### config.mk
export PLATFORM = asap7
export DESIGN_NAME = mac_unit_vert_seq
export DESIGN_NICKNAME = d
export VERILOG_FILES = /design/src/rtl/mac_unit_vert_seq.sv
export SDC_FILE = /design/constraint.sdc
export NUM_CORES = 1
export LEC_CHECK = 0
export BUFFER_PORTS_ARGS = -buffer_cell BUFx3_ASAP7_75t_R
export CELL_PAD_IN_SITES_DETAIL_PLACEMENT = 2
export CELL_PAD_IN_SITES_GLOBAL_PLACEMENT = 2
export CORE_AREA = 1.5 1.5 33.2 33.4
export CORNER = TC
export DETAILED_ROUTE_END_ITERATION = 10
export DIE_AREA = 0 0 34.7 34.9
export GPL_TIMING_DRIVEN = 0
export MAX_ROUTING_LAYER = M5
export PLACE_DENSITY = 0.91
export SKIP_CTS_REPAIR_TIMING = 1
export SYNTH_ARGS = -nofsm -noshare
export SYNTH_HDL_FRONTEND = slang
export SYNTH_SLANG_ARGS = --single-unit
export TNS_END_PERCENT = 100
### constraint.sdc
# times in ps, capacitances in fF
create_clock -name clk -period 2460 [get_ports clk]
set_input_delay 369 -clock clk [delete_from_list [all_inputs] [get_ports clk]]
set_output_delay 369 -clock clk [all_outputs]
set_load 2 [all_outputs]
### src/rtl/mac_unit_vert_seq.sv
// mac_unit_vert_seq: sequential vertical bit-column MAC.
// Latches one signed activation vector and its per-group sums. It then takes
// WEIGHT_BITS weight bit-columns, LSB column first, one per handshake, and
// returns one signed dot product per vector.
// Optional feature macro: MAC_VERT_HAMMING_EN adds a per-column single
// activation correction term (ham_sel / ham_sign) and one extra result bit.
module mac_unit_vert_seq #(
   parameter int DATA_WIDTH    = 8,
   parameter int VEC_LENGTH    = 16,
   parameter int GROUP_SIZE    = 8,
   parameter int NUM_GROUPS    = VEC_LENGTH / GROUP_SIZE,
   parameter int LANES         = GROUP_SIZE / 2,
   parameter int WEIGHT_BITS   = 8,
   parameter int SEL_WIDTH     = $clog2(GROUP_SIZE) + 1,
`ifdef MAC_VERT_HAMMING_EN
   parameter int HAM_SEL_WIDTH = $clog2(VEC_LENGTH) + 1,
   parameter int RESULT_WIDTH  = DATA_WIDTH + $clog2(VEC_LENGTH) + WEIGHT_BITS + 2
`else
   parameter int RESULT_WIDTH  = DATA_WIDTH + $clog2(VEC_LENGTH) + WEIGHT_BITS + 1
`endif
) (
   input  logic                                clk,
   input  logic                                reset,
   input  logic [VEC_LENGTH*DATA_WIDTH-1:0]    act,
   input  logic                                act_valid,
   output logic                                act_ready,
   input  logic [NUM_GROUPS*LANES*SEL_WIDTH-1:0] act_sel,
   input  logic [NUM_GROUPS-1:0]               is_skip_zero,
`ifdef MAC_VERT_HAMMING_EN
   input  logic [HAM_SEL_WIDTH-1:0]            ham_sel,
   input  logic                                ham_sign,
`endif
   input  logic                                col_valid,
   output logic                                col_ready,
   output logic [RESULT_WIDTH-1:0]             result,
   output logic                                out_valid,
   input  logic                                out_ready
);

   localparam int GSUM_W = DATA_WIDTH + $clog2(GROUP_SIZE);
   localparam int CNT_W  = (WEIGHT_BITS > 1) ? $clog2(WEIGHT_BITS) : 1;
   localparam logic [CNT_W-1:0] LAST_COL = CNT_W'(WEIGHT_BITS - 1);

   typedef enum logic [1:0] {
      IDLE = 2'd0,
      RUN  = 2'd1,
      DONE = 2'd2
   } state_t;

   state_t                          state_r;
   state_t                          state_next_s;
   logic                            act_ready_r;
   logic                            col_ready_r;
   logic                            out_valid_r;
   logic signed [RESULT_WIDTH-1:0]  result_r;
   logic signed [RESULT_WIDTH-1:0]  acc_r;
   logic [CNT_W-1:0]                col_cnt_r;

   logic signed [DATA_WIDTH-1:0]    act_r       [VEC_LENGTH];
   logic signed [GSUM_W-1:0]        group_sum_r [NUM_GROUPS];
   logic signed [GSUM_W-1:0]        group_sum_s [NUM_GROUPS];

   logic signed [RESULT_WIDTH-1:0]  col_sum_s;
   logic signed [RESULT_WIDTH-1:0]  col_term_s;
   logic signed [RESULT_WIDTH-1:0]  col_total_s;
   logic signed [RESULT_WIDTH-1:0]  acc_next_s;

   logic                            act_fire_s;
   logic                            col_fire_s;
   logic                            last_col_s;

   assign act_fire_s = act_valid & act_ready_r;
   assign col_fire_s = col_valid & col_ready_r;
   assign last_col_s = (col_cnt_r == LAST_COL);

   assign act_ready  = act_ready_r;
   assign col_ready  = col_ready_r;
   assign out_valid  = out_valid_r;
   assign result     = result_r;

   // Per-group sums of the incoming vector, captured alongside the vector.
   always_comb begin
      for (int g = 0; g < NUM_GROUPS; g++) begin
         logic signed [GSUM_W-1:0] gs_s;
         gs_s = {GSUM_W{1'b0}};
         for (int i = 0; i < GROUP_SIZE; i++) begin
            gs_s = gs_s + GSUM_W'($signed(act[(g*GROUP_SIZE + i)*DATA_WIDTH +: DATA_WIDTH]));
         end
         group_sum_s[g] = gs_s;
      end
   end

   // Column sum: selected lanes per group, or the complement against group_sum.
   always_comb begin
      col_sum_s = {RESULT_WIDTH{1'b0}};
      for (int g = 0; g < NUM_GROUPS; g++) begin
         logic signed [RESULT_WIDTH-1:0] sel_sum_s;
         logic [SEL_WIDTH-1:0]           sel_s;
         int                             idx_s;
         sel_sum_s = {RESULT_WIDTH{1'b0}};
         for (int k = 0; k < LANES; k++) begin
            sel_s = act_sel[(g*LANES + k)*SEL_WIDTH +: SEL_WIDTH];
            idx_s = g*GROUP_SIZE + int'(sel_s);
            if (int'(sel_s) < GROUP_SIZE) begin
               sel_sum_s = sel_sum_s + RESULT_WIDTH'(act_r[idx_s]);
            end else begin
               sel_sum_s = sel_sum_s;
            end
         end
         if (is_skip_zero[g]) begin
            col_sum_s = col_sum_s + sel_sum_s;
         end else begin
            col_sum_s = col_sum_s + (RESULT_WIDTH'(group_sum_r[g]) - sel_sum_s);
         end
      end
   end

   // The MSB weight column carries negative significance.
   always_comb begin
      if (last_col_s) begin
         col_term_s = -col_sum_s;
      end else begin
         col_term_s = col_sum_s;
      end
   end

`ifdef MAC_VERT_HAMMING_EN
   logic signed [RESULT_WIDTH-1:0] ham_term_s;

   // Single-activation correction term; never subject to MSB negation.
   always_comb begin
      int ham_idx_s;
      ham_idx_s  = int'(ham_sel);
      ham_term_s = {RESULT_WIDTH{1'b0}};
      if (ham_idx_s < VEC_LENGTH) begin
         if (ham_sign) begin
            ham_term_s = -RESULT_WIDTH'(act_r[ham_idx_s]);
         end else begin
            ham_term_s = RESULT_WIDTH'(act_r[ham_idx_s]);
         end
      end else begin
         ham_term_s = {RESULT_WIDTH{1'b0}};
      end
   end

   assign col_total_s = col_term_s + ham_term_s;
`else
   assign col_total_s = col_term_s;
`endif

   assign acc_next_s = acc_r + (col_total_s <<< col_cnt_r);

   // Next-state logic for the vector sequencer.
   always_comb begin
      state_next_s = state_r;
      case (state_r)
         IDLE: begin
            if (act_fire_s) begin
               state_next_s = RUN;
            end else begin
               state_next_s = IDLE;
            end
         end
         RUN: begin
            if (col_fire_s && last_col_s) begin
               state_next_s = DONE;
            end else begin
               state_next_s = RUN;
            end
         end
         DONE: begin
            if (out_ready) begin
               state_next_s = IDLE;
            end else begin
               state_next_s = DONE;
            end
         end
         default: begin
            state_next_s = IDLE;
         end
      endcase
   end

   // State, handshake flags, accumulator, column counter and result.
   always_ff @(posedge clk) begin
      if (reset) begin
         state_r     <= IDLE;
         act_ready_r <= 1'b1;
         col_ready_r <= 1'b0;
         out_valid_r <= 1'b0;
         result_r    <= {RESULT_WIDTH{1'b0}};
         acc_r       <= {RESULT_WIDTH{1'b0}};
         col_cnt_r   <= {CNT_W{1'b0}};
      end else begin
         state_r     <= state_next_s;
         act_ready_r <= (state_next_s == IDLE);
         col_ready_r <= (state_next_s == RUN);
         out_valid_r <= (state_next_s == DONE);
         if (act_fire_s) begin
            acc_r     <= {RESULT_WIDTH{1'b0}};
            col_cnt_r <= {CNT_W{1'b0}};
         end else if (col_fire_s) begin
            acc_r     <= acc_next_s;
            col_cnt_r <= col_cnt_r + CNT_W'(1);
            if (last_col_s) begin
               result_r <= acc_next_s;
            end
         end
      end
   end

   // Activation vector and group sums, captured on the vector handshake.
   always_ff @(posedge clk) begin
      if (act_fire_s) begin
         for (int i = 0; i < VEC_LENGTH; i++) begin
            act_r[i] <= $signed(act[i*DATA_WIDTH +: DATA_WIDTH]);
         end
         for (int g = 0; g < NUM_GROUPS; g++) begin
            group_sum_r[g] <= group_sum_s[g];
         end
      end
   end

endmodule

After elaboration in Yosys (flattened, before gate mapping). Memories as Yosys holds them, arrays and structs flattened. Cells that the tools add are included.

Bits in registers: 50. RAM bits: 150. Bits of input ports: 167. Output and inout port bits: 24. Memories: 2.

Add/sub/neg operators: 31. Order comparisons: 8. Eq/ne operators: 5. Shift-type cells: 1. Multiplexer cells: 17. Bitwise operators: 3. Reduce and logical (&&, ||, !) cells: 5.

Memory list: act_r (depth 16, width 8, rd ports 8, clocked after memory_dff 0, wr ports 16, line 59) `logic signed [DATA_WIDTH-1:0] act_r [VEC_LENGTH];`; group_sum_r (depth 2, width 11, rd ports 2, clocked after memory_dff 0, wr ports 2, line 60) `logic signed [GSUM_W-1:0] group_sum_r [NUM_GROUPS];`.

Operators by type and width (count): two-way mux 21 bit (11); adder 21 x 8 -> 21 bit (6); adder 11 x 8 -> 11 bit (8); adder 21 bit (3); subtractor 11 x 21 -> 21 bit (2); < comparator 4 bit (second input constant) (8); adder 10 x 8 -> 11 bit (2); negator 21 bit (1); <<< shifter 21 x 3 -> 21 bit (1); adder 9 x 8 -> 10 bit (2); adder 8 x 8 -> 9 bit (2); adder 4 bit (first input constant) (4); one-hot mux 2 bit (3 select lines) (1); == test 2 x 1 -> 1 bit (second input constant) (2); == test 2 bit (second input constant) (2); zero test 2 bit (2); two-way mux 2 bit (2); adder 3 x 1 -> 3 bit (second input constant) (1); == test 3 bit (second input constant) (1); two-way mux 1 bit (3); AND reduction 3 bit (1); bitwise AND 1 bit (2); OR reduction 2 bit (1); logical AND 1 bit (1); inverter 1 bit (1).

Logic depth before layout (Yosys ltp). Gate-level depths: netlist (run 1).

Word-level depth: 16. Depth in mapped cells: 59.

Worst setup path before layout (run 1). OpenSTA, ideal clock, no wires.

Kind: input -> register. Start point: input port act_sel[8]. End point: register result_r[16] (netlist: result[16]). Data arrival time: 1989.0 ps. Data required time: 2439.8 ps. Slack: 450.8 ps. Stages on the path: 51. Buffers on the path: 6. Cell sequence: BUFx2 -> BUFx2 -> BUFx2 -> BUFx2 -> BUFx2 -> BUFx2 -> NAND2x1 -> OA211x2 -> OR3x1 -> AND3x1 -> OAI21x1 -> FAx1 -> FAx1 -> AND2x2 -> AO21x1 -> FAx1 -> INVx1 -> FAx1 -> [15 not listed] -> XNOR2x2 -> XNOR2x2 -> AO21x1 -> OA21x2 -> OA222x2 -> AO221x1 -> INVx1 -> FAx1 -> INVx1 -> FAx1 -> FAx1 -> FAx1 -> MAJx2 -> MAJx2 -> OA21x2 -> XNOR2x2 -> NAND2x1 -> OA211x2.

Cells in the longest elaborated chain, start to end: 13.

RTL lines: start: declaration (line 27) `input logic [NUM_GROUPS*LANES*SEL_WIDTH-1:0] act_sel,`; memory read (16 x 8 bit); adder 21 x 8 -> 21 bit (line 105) `sel_sum_s = sel_sum_s + RESULT_WIDTH'(act_r[idx_s]);`; two-way mux 21 bit * (line 104) `if (int'(sel_s) < GROUP_SIZE) begin`; adder 21 x 8 -> 21 bit (line 105); two-way mux 21 bit * (line 104); subtractor 11 x 21 -> 21 bit (line 113) `col_sum_s = col_sum_s + (RESULT_WIDTH'(group_sum_r[g]) - sel_sum_s);`; two-way mux 21 bit * (line 110) `if (is_skip_zero[g]) begin`; adder 21 bit, on equally long branches (line 113, 111); two-way mux 21 bit * (line 110); negator 21 bit (line 121) `col_term_s = -col_sum_s;`; two-way mux 21 bit * (line 120) `if (last_col_s) begin`; <<< shifter 21 x 3 -> 21 bit * (line 151) `assign acc_next_s = acc_r + (col_total_s <<< col_cnt_r);`; adder 21 bit * (line 151); end signal: assignment (line 191) `result_r <= {RESULT_WIDTH{1'b0}};`; end signal: assignment (line 206) `result_r <= acc_next_s;`; end: declaration (line 55) `logic signed [RESULT_WIDTH-1:0] result_r;`.

Every way passes the cells marked *; elsewhere a longest branch is shown, timed or not. A chain may end at the register's enable or synchronous reset.

Final worst setup path (run 1).
Start point: input port act_sel[8]. End point: register acc_r[16].

Cells in the longest elaborated chain, start to end: 13.

RTL lines: memory read (16 x 8 bit); adder 21 x 8 -> 21 bit (line 105); two-way mux 21 bit * (line 104); adder 21 x 8 -> 21 bit (line 105); two-way mux 21 bit * (line 104); subtractor 11 x 21 -> 21 bit (line 113); two-way mux 21 bit * (line 110); adder 21 bit, on equally long branches (line 113, 111); two-way mux 21 bit * (line 110); negator 21 bit (line 121); two-way mux 21 bit * (line 120); <<< shifter 21 x 3 -> 21 bit * (line 151); adder 21 bit * (line 151); end signal: assignment (line 192) `acc_r <= {RESULT_WIDTH{1'b0}};`; end signal: assignment (line 200) `acc_r <= {RESULT_WIDTH{1'b0}};`; end signal: assignment (line 203) `acc_r <= acc_next_s;`; end: declaration (line 56) `logic signed [RESULT_WIDTH-1:0] acc_r;`.

Marked as above.

==> metrics.cfg, run 1 <==
[run_status]
status=completed

[worst_hold_path]
min-delay-start=group_sum_r[0][2]$_DFFE_PP_
whs_endpoint=group_sum_r[0][2]$_DFFE_PP_
hold_path_depth=1
hp-class=reg2reg

[timing]
fin_skew_ps=18.65
period_share=0.8716
hold_viol_final=0
period_needed_ps=2144
whs_ps=61.20
max_slew_margin=0.3802
setup_viol=0
max_freq_mhz=466.4
worst_slew_pin_slew_ps=198.3
rsz0062_at_grt=false
tns_ps=0
report.final.slew_viol_count=0

[clock_network]
h-tree-depth=4
cts-root-buf=BUFx8
cts_tree=built
clkLatencyLatePin_ps=98
clkTransAtPathRegs_ps=16
cts.path.max_buffers=2
numCtsBuffers=17
numClockSinks=198

[pwr]
pwr-share-comb=0.810
powerDensity_mw_per_mm2=2885
p_int_uw=614.1
switching_share=0.5036
netSwitchingPower_uw=623.4
peakVddDrop_uv=1975
leakage_uw=0.3335
seq_power_share=0.108
pwr-share-clk=0.081

[routing]
first_pass_iters=6
routed_wl_mm=17.12
drc=0
dr.first_iter.drc_count=1282
drt-wirelength-per-cell_um=4.097
drtAntennaViolNets=0
post_drt_via_cell_ratio=9.047
vias=37809

[critical_path]
end_kind=register
cpPeakStageDelay_ps=97
slowest_stage=FAx1
cp_common_cell=FAx1
worstRegToRegCells=51
r2r_end=acc_r[16]$_SDFFE_PP0P_
path_buf_inv=10
setup.worst_path.start_class=input pin
cp_max_fo=10
worst-setup-path-type=in2reg
crit_family=adder cells
r2r_setup_slack_ps=604
critPathArrivalTime_ps=2216
critPathRequiredTime_ps=2532
r2r-start=act_r[2][0]$_DFFE_PP_

[layout]
seqCellArea_um2=57.74
post-route-util=0.4292
layout-drive-gt1-share=0.3773
syn2layout_area_growth_pct=7.993
fin_nets=4207
layoutNonFillerInstCount=4179
diodes=0
multi_input_area_um2=294.5
fill_cells=6646
stdcell_area_um2=429.1

[floorplan]
die-area_mm2=0.001211
core_area_um2=999.6
die_w_um=34.70
die_h_um=34.90
rows=117
initial_core_util=0.3975
io_pins=191

[logic_synthesis]
postSynthCellCount=3682
ys_warn_count=1
ys_ff_latch=198
synth.avg_cell_area_um2=0.1079
async_reset_ff_frac=0
ys_seq_area_frac=0.1453
synth_area_um2=397.3
ys_types=51
syn_nets=4016
synth_ff_type=DFFHQNx1

[grt]
grt_pass1_vias=34067
track_usage=0.2129
grt_first_pass_wirelength_mm=23.60
grt.overflow.total=0
grt_max_degree=20

[placement]
dp.cells=4147
place_hpwl_mm=12.86
gp_congestion=0.7949
numPortBuffers=172
place_area_um2=420.9

[flow_run]
drv_cap=0

## metrics by stage
stage,setup WS [ps],power [uW]
3_5_place_dp,265.6,1113
4_1_cts,334.3,1227
3_3_place_gp,296.7,1094
6_report,315.8,1238
5_1_grt,251.9,1273
2_1_floorplan,450.8,959.4
## registers in the layout, summed over array words and instances (netlist names)
signal,flops
acc_r,21
act_r,128
act_ready,1
col_cnt_r,3
group_sum_r,22
result,21
state_r,2
## per-layer routing
layer | GRT usage | wire length [um] | vias up
M1 | - | - | 12595
M2 | 0.3420 | 5441 | 21468
M3 | 0.3548 | 8722 | 3329
M4 | 0.04918 | 2228 | 417
M5 | 0.04579 | 729 | 0
M6 | - | 0 | 0
M7 | - | 0 | -
## logic make-up (layout without fill, tap and decap cells)
family | after synthesis | in the layout | synth area share
DFF | 198 | 198 | 0.1453
adders and majority gates | 224 | 224 | 0.1046
xor gates and xnor gates | 108 | 108 | 0.04374
buffers and inverters | 797 | 1001 | 0.1134
AOI/OAI and AO/OA | 1098 | 1098 | 0.3079
and+or+nand+nor | 1257 | 1257 | 0.2851
## how the worst max path moves through the flow
stage / startpoint / end / slack (ps) / cells past startpoint
after detailed placement: act_sel[8] / result[18]$_SDFFE_PP0P_ / 266 / 51
after global routing: act_sel[8] / acc_r[16]$_SDFFE_PP0P_ / 252 / 56
after floorplan: act_sel[8] / result[16]$_SDFFE_PP0P_ / 451 / 51
after global placement: act_sel[8] / result[16]$_SDFFE_PP0P_ / 297 / 51
after CTS: act_sel[8] / acc_r[16]$_SDFFE_PP0P_ / 334 / 56
final: act_sel[8] / acc_r[16]$_SDFFE_PP0P_ / 316 / 51
## cells in the final DEF, fill, tap and decap left out, types with 20 or more instances in the layout
cell,Yosys,final
OA21x2,114,114
BUFx2,295,296
OR2x2,50,50
DFFHQNx1,198,198
NOR2x1,148,148
XNOR2x2,79,79
INVx1,478,478
OAI21x1,32,32
AND3x1,178,178
XOR2x2,25,25
AO21x1,354,354
OR4x1,20,20
NAND2x1,478,478
BUFx3,12,184
FAx1,167,167
AOI21x1,44,44
MAJx2,57,57
OR3x1,198,198
OA211x2,446,446
AND2x2,116,116
## worst reg2reg max path: cells and delay by family (launching register included)
kind	cells	stage delay (ps)
simple gates	12	349
fa+ha+maj	14	644
compound gates	13	438
buf+inv	8	189
xor+xnor	4	148
flops	1	68
## Yosys cell counts (114+ instances only)
| master | instances | area share |
|---|---|---|
| DFFHQNx1 | 198 | 0.15 |
| AND3x1 | 178 | 0.039 |
| OA211x2 | 446 | 0.13 |
| OR3x1 | 198 | 0.044 |
| AO21x1 | 354 | 0.078 |
| INVx1 | 478 | 0.053 |
| BUFx2 | 295 | 0.054 |
| OA21x2 | 114 | 0.029 |
| FAx1 | 167 | 0.086 |
| NOR2x1 | 148 | 0.033 |
| AND2x2 | 116 | 0.026 |
| NAND2x1 | 478 | 0.11 |
## area by class of cell
type	instances	area share
clock inverters	12	0.005743
repair buffers	172	0.03507
plain buffers	318	0.05610
well taps	293	0.01991
flip-flops and latches	198	0.1346
inverters	479	0.04886
multi-input cells	2687	0.6865
clock buffers	20	0.01329
## power groups by stage
| stage | registers, uW | clock network [uW] | logic [uW] |
|---|---|---|---|
| final | 134 | 101 | 1000 |
| after global routing | 134 | 103 | 1040 |
| after CTS | 134 | 100 | 993 |
| after detailed placement | 136 | 0 | 977 |
| after global placement | 136 | 0 | 958 |
| after floorplan | 132 | 0 | 827 |
(Power assumes the default switching activity.)
==> run 2: changes to the inputs <==
--- a/config.mk
+++ b/config.mk
@@ -12,7 +12,7 @@
 export CORNER = TC
 export DETAILED_ROUTE_END_ITERATION = 10
 export DIE_AREA = 0 0 34.7 34.9
-export GPL_TIMING_DRIVEN = 0
+export GPL_TIMING_DRIVEN = 1
 export MAX_ROUTING_LAYER = M5
 export PLACE_DENSITY = 0.91
 export SKIP_CTS_REPAIR_TIMING = 1
==> constraint.sdc (replaced) <==
# times in ps, capacitances in fF
create_clock -name clk -period 2080 [get_ports clk]
set_input_delay 312 -clock clk [delete_from_list [all_inputs] [get_ports clk]]
set_output_delay 312 -clock clk [all_outputs]
set_load 2 [all_outputs]
==> metrics.cfg, run 2 (synthesized netlist as in run 1, its figures left out) <==
[critical_path]
critPathRequiredTime_ps=2149
end_kind=register
r2r_setup_slack_ps=253
critPathArrivalTime_ps=2090
setup.worst_path.start_class=input pin
slowest_stage=FAx1
worstRegToRegCells=57
cp_common_cell=FAx1
crit_family=adder cells
worst-setup-path-type=in2reg
path_buf_inv=15
cpPeakStageDelay_ps=73
r2r-start=act_r[7][0]$_DFFE_PP_
cp_max_fo=15
r2r_end=result[16]$_SDFFE_PP0P_

[floorplan]
die-area_mm2=0.001211
io_pins=191
core_area_um2=999.6
initial_core_util=0.3975
rows=117
die_h_um=34.90
die_w_um=34.70

[clock_network]
h-tree-depth=4
numCtsBuffers=17
cts-root-buf=BUFx8
cts_tree=built
numClockSinks=198
clkLatencyLatePin_ps=102
cts.path.max_buffers=2
clkTransAtPathRegs_ps=19

[timing]
fin_skew_ps=23.45
period_needed_ps=2021
whs_ps=62.95
setup_viol=0
rsz0062_at_grt=false
hold_viol_final=0
max_freq_mhz=494.7
period_share=0.9718
report.final.slew_viol_count=0
tns_ps=0
worst_slew_pin_slew_ps=259.1
max_slew_margin=0.1904

[routing]
drtAntennaViolNets=0
m2Wirelength_mm=4.938
first_pass_iters=5
post_drt_via_cell_ratio=9.167
wl_m4_mm=1.685
drc=0
routed_wl_mm=15.26
drt-wirelength-per-cell_um=3.894
wl_m3_mm=8.144
dr.first_iter.drc_count=1081
vias=35915

[grt]
track_usage=0.1911
grt_max_degree=69
grt_first_pass_wirelength_mm=21.69
grt.overflow.total=0
grt_pass1_vias=32875

[run_status]
status=completed

[pwr]
powerDensity_mw_per_mm2=3514
peakVddDrop_uv=2487
leakage_uw=0.3150

[layout]
fin_nets=3946
reg_top3=act_r (128), group_sum_r (22)
final_common_cell=NAND2x1
syn2layout_area_growth_pct=3.398
layout_common_cells=NAND2x1 (478), INVx1 (477), OA211x2 (446)
top_register=act_r
diodes=0
layout-drive-gt1-share=0.3327
post-route-util=0.4110
largest_reg_flops=128
stdcell_area_um2=410.8
fill_cells=6318

[worst_hold_path]
min-delay-start=group_sum_r[0][2]$_DFFE_PP_
hold_path_depth=1
hp-class=reg2reg
whs_endpoint=group_sum_r[0][2]$_DFFE_PP_

[placement]
place_hpwl_mm=11.22
place_area_um2=401.9
numPortBuffers=190
gp_congestion=0.7346

[flow_run]
drv_cap=0

[run 2: cell types whose count changed in the layout (fill, tap and decap cells not counted), moves of 2 or more]
cell / before / now
BUFx2: 296 / 0
BUFx3: 184 / 225
BUFx4f: 4 / 1
BUFx6f: 8 / 4
CKINVDCx5p33: 1 / 3
CKINVDCx6p67: 0 / 2
CKINVDCx8: 3 / 1
[run 2: worst max path at each step]
stage | startpoint | end | slack [ps] | cells after the start
floorplan | act_sel[8] | result[16]$_SDFFE_PP0P_ | 128 | 51
global placement | act_sel[1] | result[16]$_SDFFE_PP0P_ | 43 | 57
detailed placement | act_sel[5] | result[16]$_SDFFE_PP0P_ | 4 | 57
CTS | act_sel[5] | result[16]$_SDFFE_PP0P_ | 53 | 57
global route | act_sel[5] | result[16]$_SDFFE_PP0P_ | 5 | 58
finish | act_sel[5] | result[16]$_SDFFE_PP0P_ | 59 | 58
[run 2: layout make-up]
| class | instances | area (um^2) | area share |
|---|---|---|---|
| sequential | 198 | 57.74 | 0.1405 |
| tap | 293 | 8.544 | 0.02080 |
| timing repair buffer | 229 | 20.27 | 0.04933 |
| inverter | 479 | 20.98 | 0.05107 |
| clock buffer | 20 | 6.065 | 0.01476 |
| multi-input combinational | 2687 | 294.5 | 0.7170 |
| clock inverter | 12 | 2.683 | 0.006530 |
[run 2: per-layer routing]
layer  vias to the layer above  track usage  part of all wire
M1                       12069            -                 -
M2                       20641       0.3088              0.32
M3                        2867       0.3320              0.53
M4                         338      0.03309              0.11
M5                           0      0.03200             0.032
M6                           0            -                 0
M7                           -            -                 0
[run 2: power by group]
part / total (uW) / switching, uW / internal [uW]
registers: 177 / 34.7 / 142
clock network: 125 / 57.8 / 67.0
logic: 1140 / 630 / 511
[run 2: per-stage QoR]
stage	setup WS [ps]	power [uW]	std cells
final	58.72	1443	3918
after detailed placement	3.631	1284	3884
after floorplan	127.8	1135	3682
after CTS	52.85	1427	3916
after global routing	4.659	1482	3918
after global placement	42.62	1258	3884
==> run 3: changes to the inputs <==
--- a/config.mk
+++ b/config.mk
@@ -8,10 +8,10 @@
 export BUFFER_PORTS_ARGS = -buffer_cell BUFx3_ASAP7_75t_R
 export CELL_PAD_IN_SITES_DETAIL_PLACEMENT = 2
 export CELL_PAD_IN_SITES_GLOBAL_PLACEMENT = 2
-export CORE_AREA = 1.5 1.5 33.2 33.4
+export CORE_AREA = 1.5 1.5 38 29.1
 export CORNER = TC
 export DETAILED_ROUTE_END_ITERATION = 10
-export DIE_AREA = 0 0 34.7 34.9
+export DIE_AREA = 0 0 39.5 30.6
 export GPL_TIMING_DRIVEN = 1
 export MAX_ROUTING_LAYER = M5
 export PLACE_DENSITY = 0.91
==> metrics.cfg, run 3 (synthesized netlist as in run 1, its figures left out) <==
[routing]
m2Wirelength_mm=5.101
drtAntennaViolNets=0
dr.first_iter.drc_count=1149
post_drt_via_cell_ratio=9.203
vias=35672
first_pass_iters=4
drt-wirelength-per-cell_um=3.893
drc=0
wl_m3_mm=7.305
wl_m4_mm=2.172
routed_wl_mm=15.09

[timing]
report.final.slew_viol_count=67
worst_slew_pin_slew_ps=388.1
setup_viol=0
period_needed_ps=2023
max_freq_mhz=494.2
period_share=0.9728
hold_viol_final=0
fin_skew_ps=16.71
max_slew_margin=-0.2129

[grt]
grt_first_pass_wirelength_mm=21.26
grt_max_degree=139
grt_pass1_vias=32432
track_usage=0.1881
grt.overflow.total=0

[critical_path]
slowest_stage=INVx1
cp_common_cell=FAx1
end_kind=register
critPathRequiredTime_ps=2153
critPathArrivalTime_ps=2097
cpPeakStageDelay_ps=96
cp_max_fo=53
setup.worst_path.start_class=input pin
worstRegToRegCells=56
r2r_end=result[16]$_SDFFE_PP0P_
worst-setup-path-type=in2reg
r2r-start=act_r[7][0]$_DFFE_PP_
r2r_setup_slack_ps=253

[floorplan]
initial_core_util=0.3997
die_h_um=30.60
rows=101
io_pins=191
core_area_um2=994.0
die_w_um=39.50
die-area_mm2=0.001209

[layout]
post-route-util=0.4118
reg_top3=act_r (128), group_sum_r (22)
syn2layout_area_growth_pct=3.024
layout-drive-gt1-share=0.3326
diodes=0
final_common_cell=NAND2x1
stdcell_area_um2=409.3
layout_common_cells=NAND2x1 (478), INVx1 (476), OA211x2 (446)
top_register=act_r
largest_reg_flops=128
fin_nets=3944

[worst_hold_path]
min-delay-start=group_sum_r[0][2]$_DFFE_PP_
hold_path_depth=1
hp-class=reg2reg
whs_endpoint=group_sum_r[0][2]$_DFFE_PP_

[flow_run]
drv_cap=0

[pwr]
netSwitchingPower_uw=711.8
p_int_uw=716.4
leakage_uw=0.3149
peakVddDrop_uv=2230
switching_share=0.4983
powerDensity_mw_per_mm2=3490
pwr-share-comb=0.788
seq_power_share=0.125
pwr-share-clk=0.086

[clock_network]
h-tree-depth=4
clkLatencyLatePin_ps=94
numClockSinks=198
cts-root-buf=BUFx8
cts.path.max_buffers=2
cts_tree=built
numCtsBuffers=17
clkTransAtPathRegs_ps=17

[run_status]
violations=slew limit
status=finished, violations left

[placement]
numPortBuffers=190
gp_congestion=0.7380
place_hpwl_mm=11.28
place_area_um2=400.6

==> run 3: per-stage QoR <==
step	setup TNS [ps]	setup WS [ps]	std cells	hold WS [ps]	total power (uW)
after global routing	-0.5023	-0.5023	3876	64.51	1471
final	0	56.50	3876	62.30	1429
after detailed placement	-51.87	-17.07	3843	62.28	1273
after floorplan	0	127.8	3682	57.91	1135
after CTS	0	43.13	3875	62.23	1414
after global placement	0	43.29	3843	61.76	1246
==> run 3: final cells by class <==
| cell class | instances | area, um^2 |
|---|---|---|
| fillers | 6352 | 584.7 |
| clock inverters | 13 | 2.770 |
| clock buffers | 19 | 5.861 |
| flip-flops and latches | 198 | 57.74 |
| inverters | 479 | 21.01 |
| repair buffers | 227 | 20.03 |
| multi-input cells | 2687 | 294.5 |
| well taps | 253 | 7.377 |
==> run 3: power by group through the flow <==
stage	Clock, uW	Combinational, uW	Sequential, uW
global placement	0	1070	181
global route	126	1170	179
detailed placement	0	1090	181
finish	123	1130	179
floorplan	0	978	156
CTS	123	1110	178
==> run 3: layer usage <==
layer | up-vias | share of wire | track usage
M1 | 12066 | - | -
M2 | 20300 | 0.34 | 0.3233
M3 | 2948 | 0.48 | 0.2954
M4 | 358 | 0.14 | 0.05105
M5 | 0 | 0.034 | 0.03341
M6 | 0 | 0 | -
M7 | - | 0 | -
==> run 3: how the worst max path moves through the flow <==
stage | start | cells after the start | to | slack [ps]
after floorplan | act_sel[8] | 51 | result[16]$_SDFFE_PP0P_ | 128
after global placement | act_sel[5] | 52 | result[16]$_SDFFE_PP0P_ | 43
after detailed placement | act_sel[5] | 52 | result[16]$_SDFFE_PP0P_ | -17
after CTS | act_sel[5] | 57 | result[16]$_SDFFE_PP0P_ | 43
after global routing | act_sel[4] | 54 | result[16]$_SDFFE_PP0P_ | -0.5
final | act_sel[8] | 51 | result[16]$_SDFFE_PP0P_ | 57
==> run 3: critical path: cells and delay by family <==
kind / cells / cell delay (ps)
XOR/XNOR: 1 / 40
buffers and inverters: 11 / 353
AND/OR/NAND/NOR: 10 / 231
AO/OA/AOI/OAI: 12 / 398
adder cells (fa/ha/maj): 17 / 713
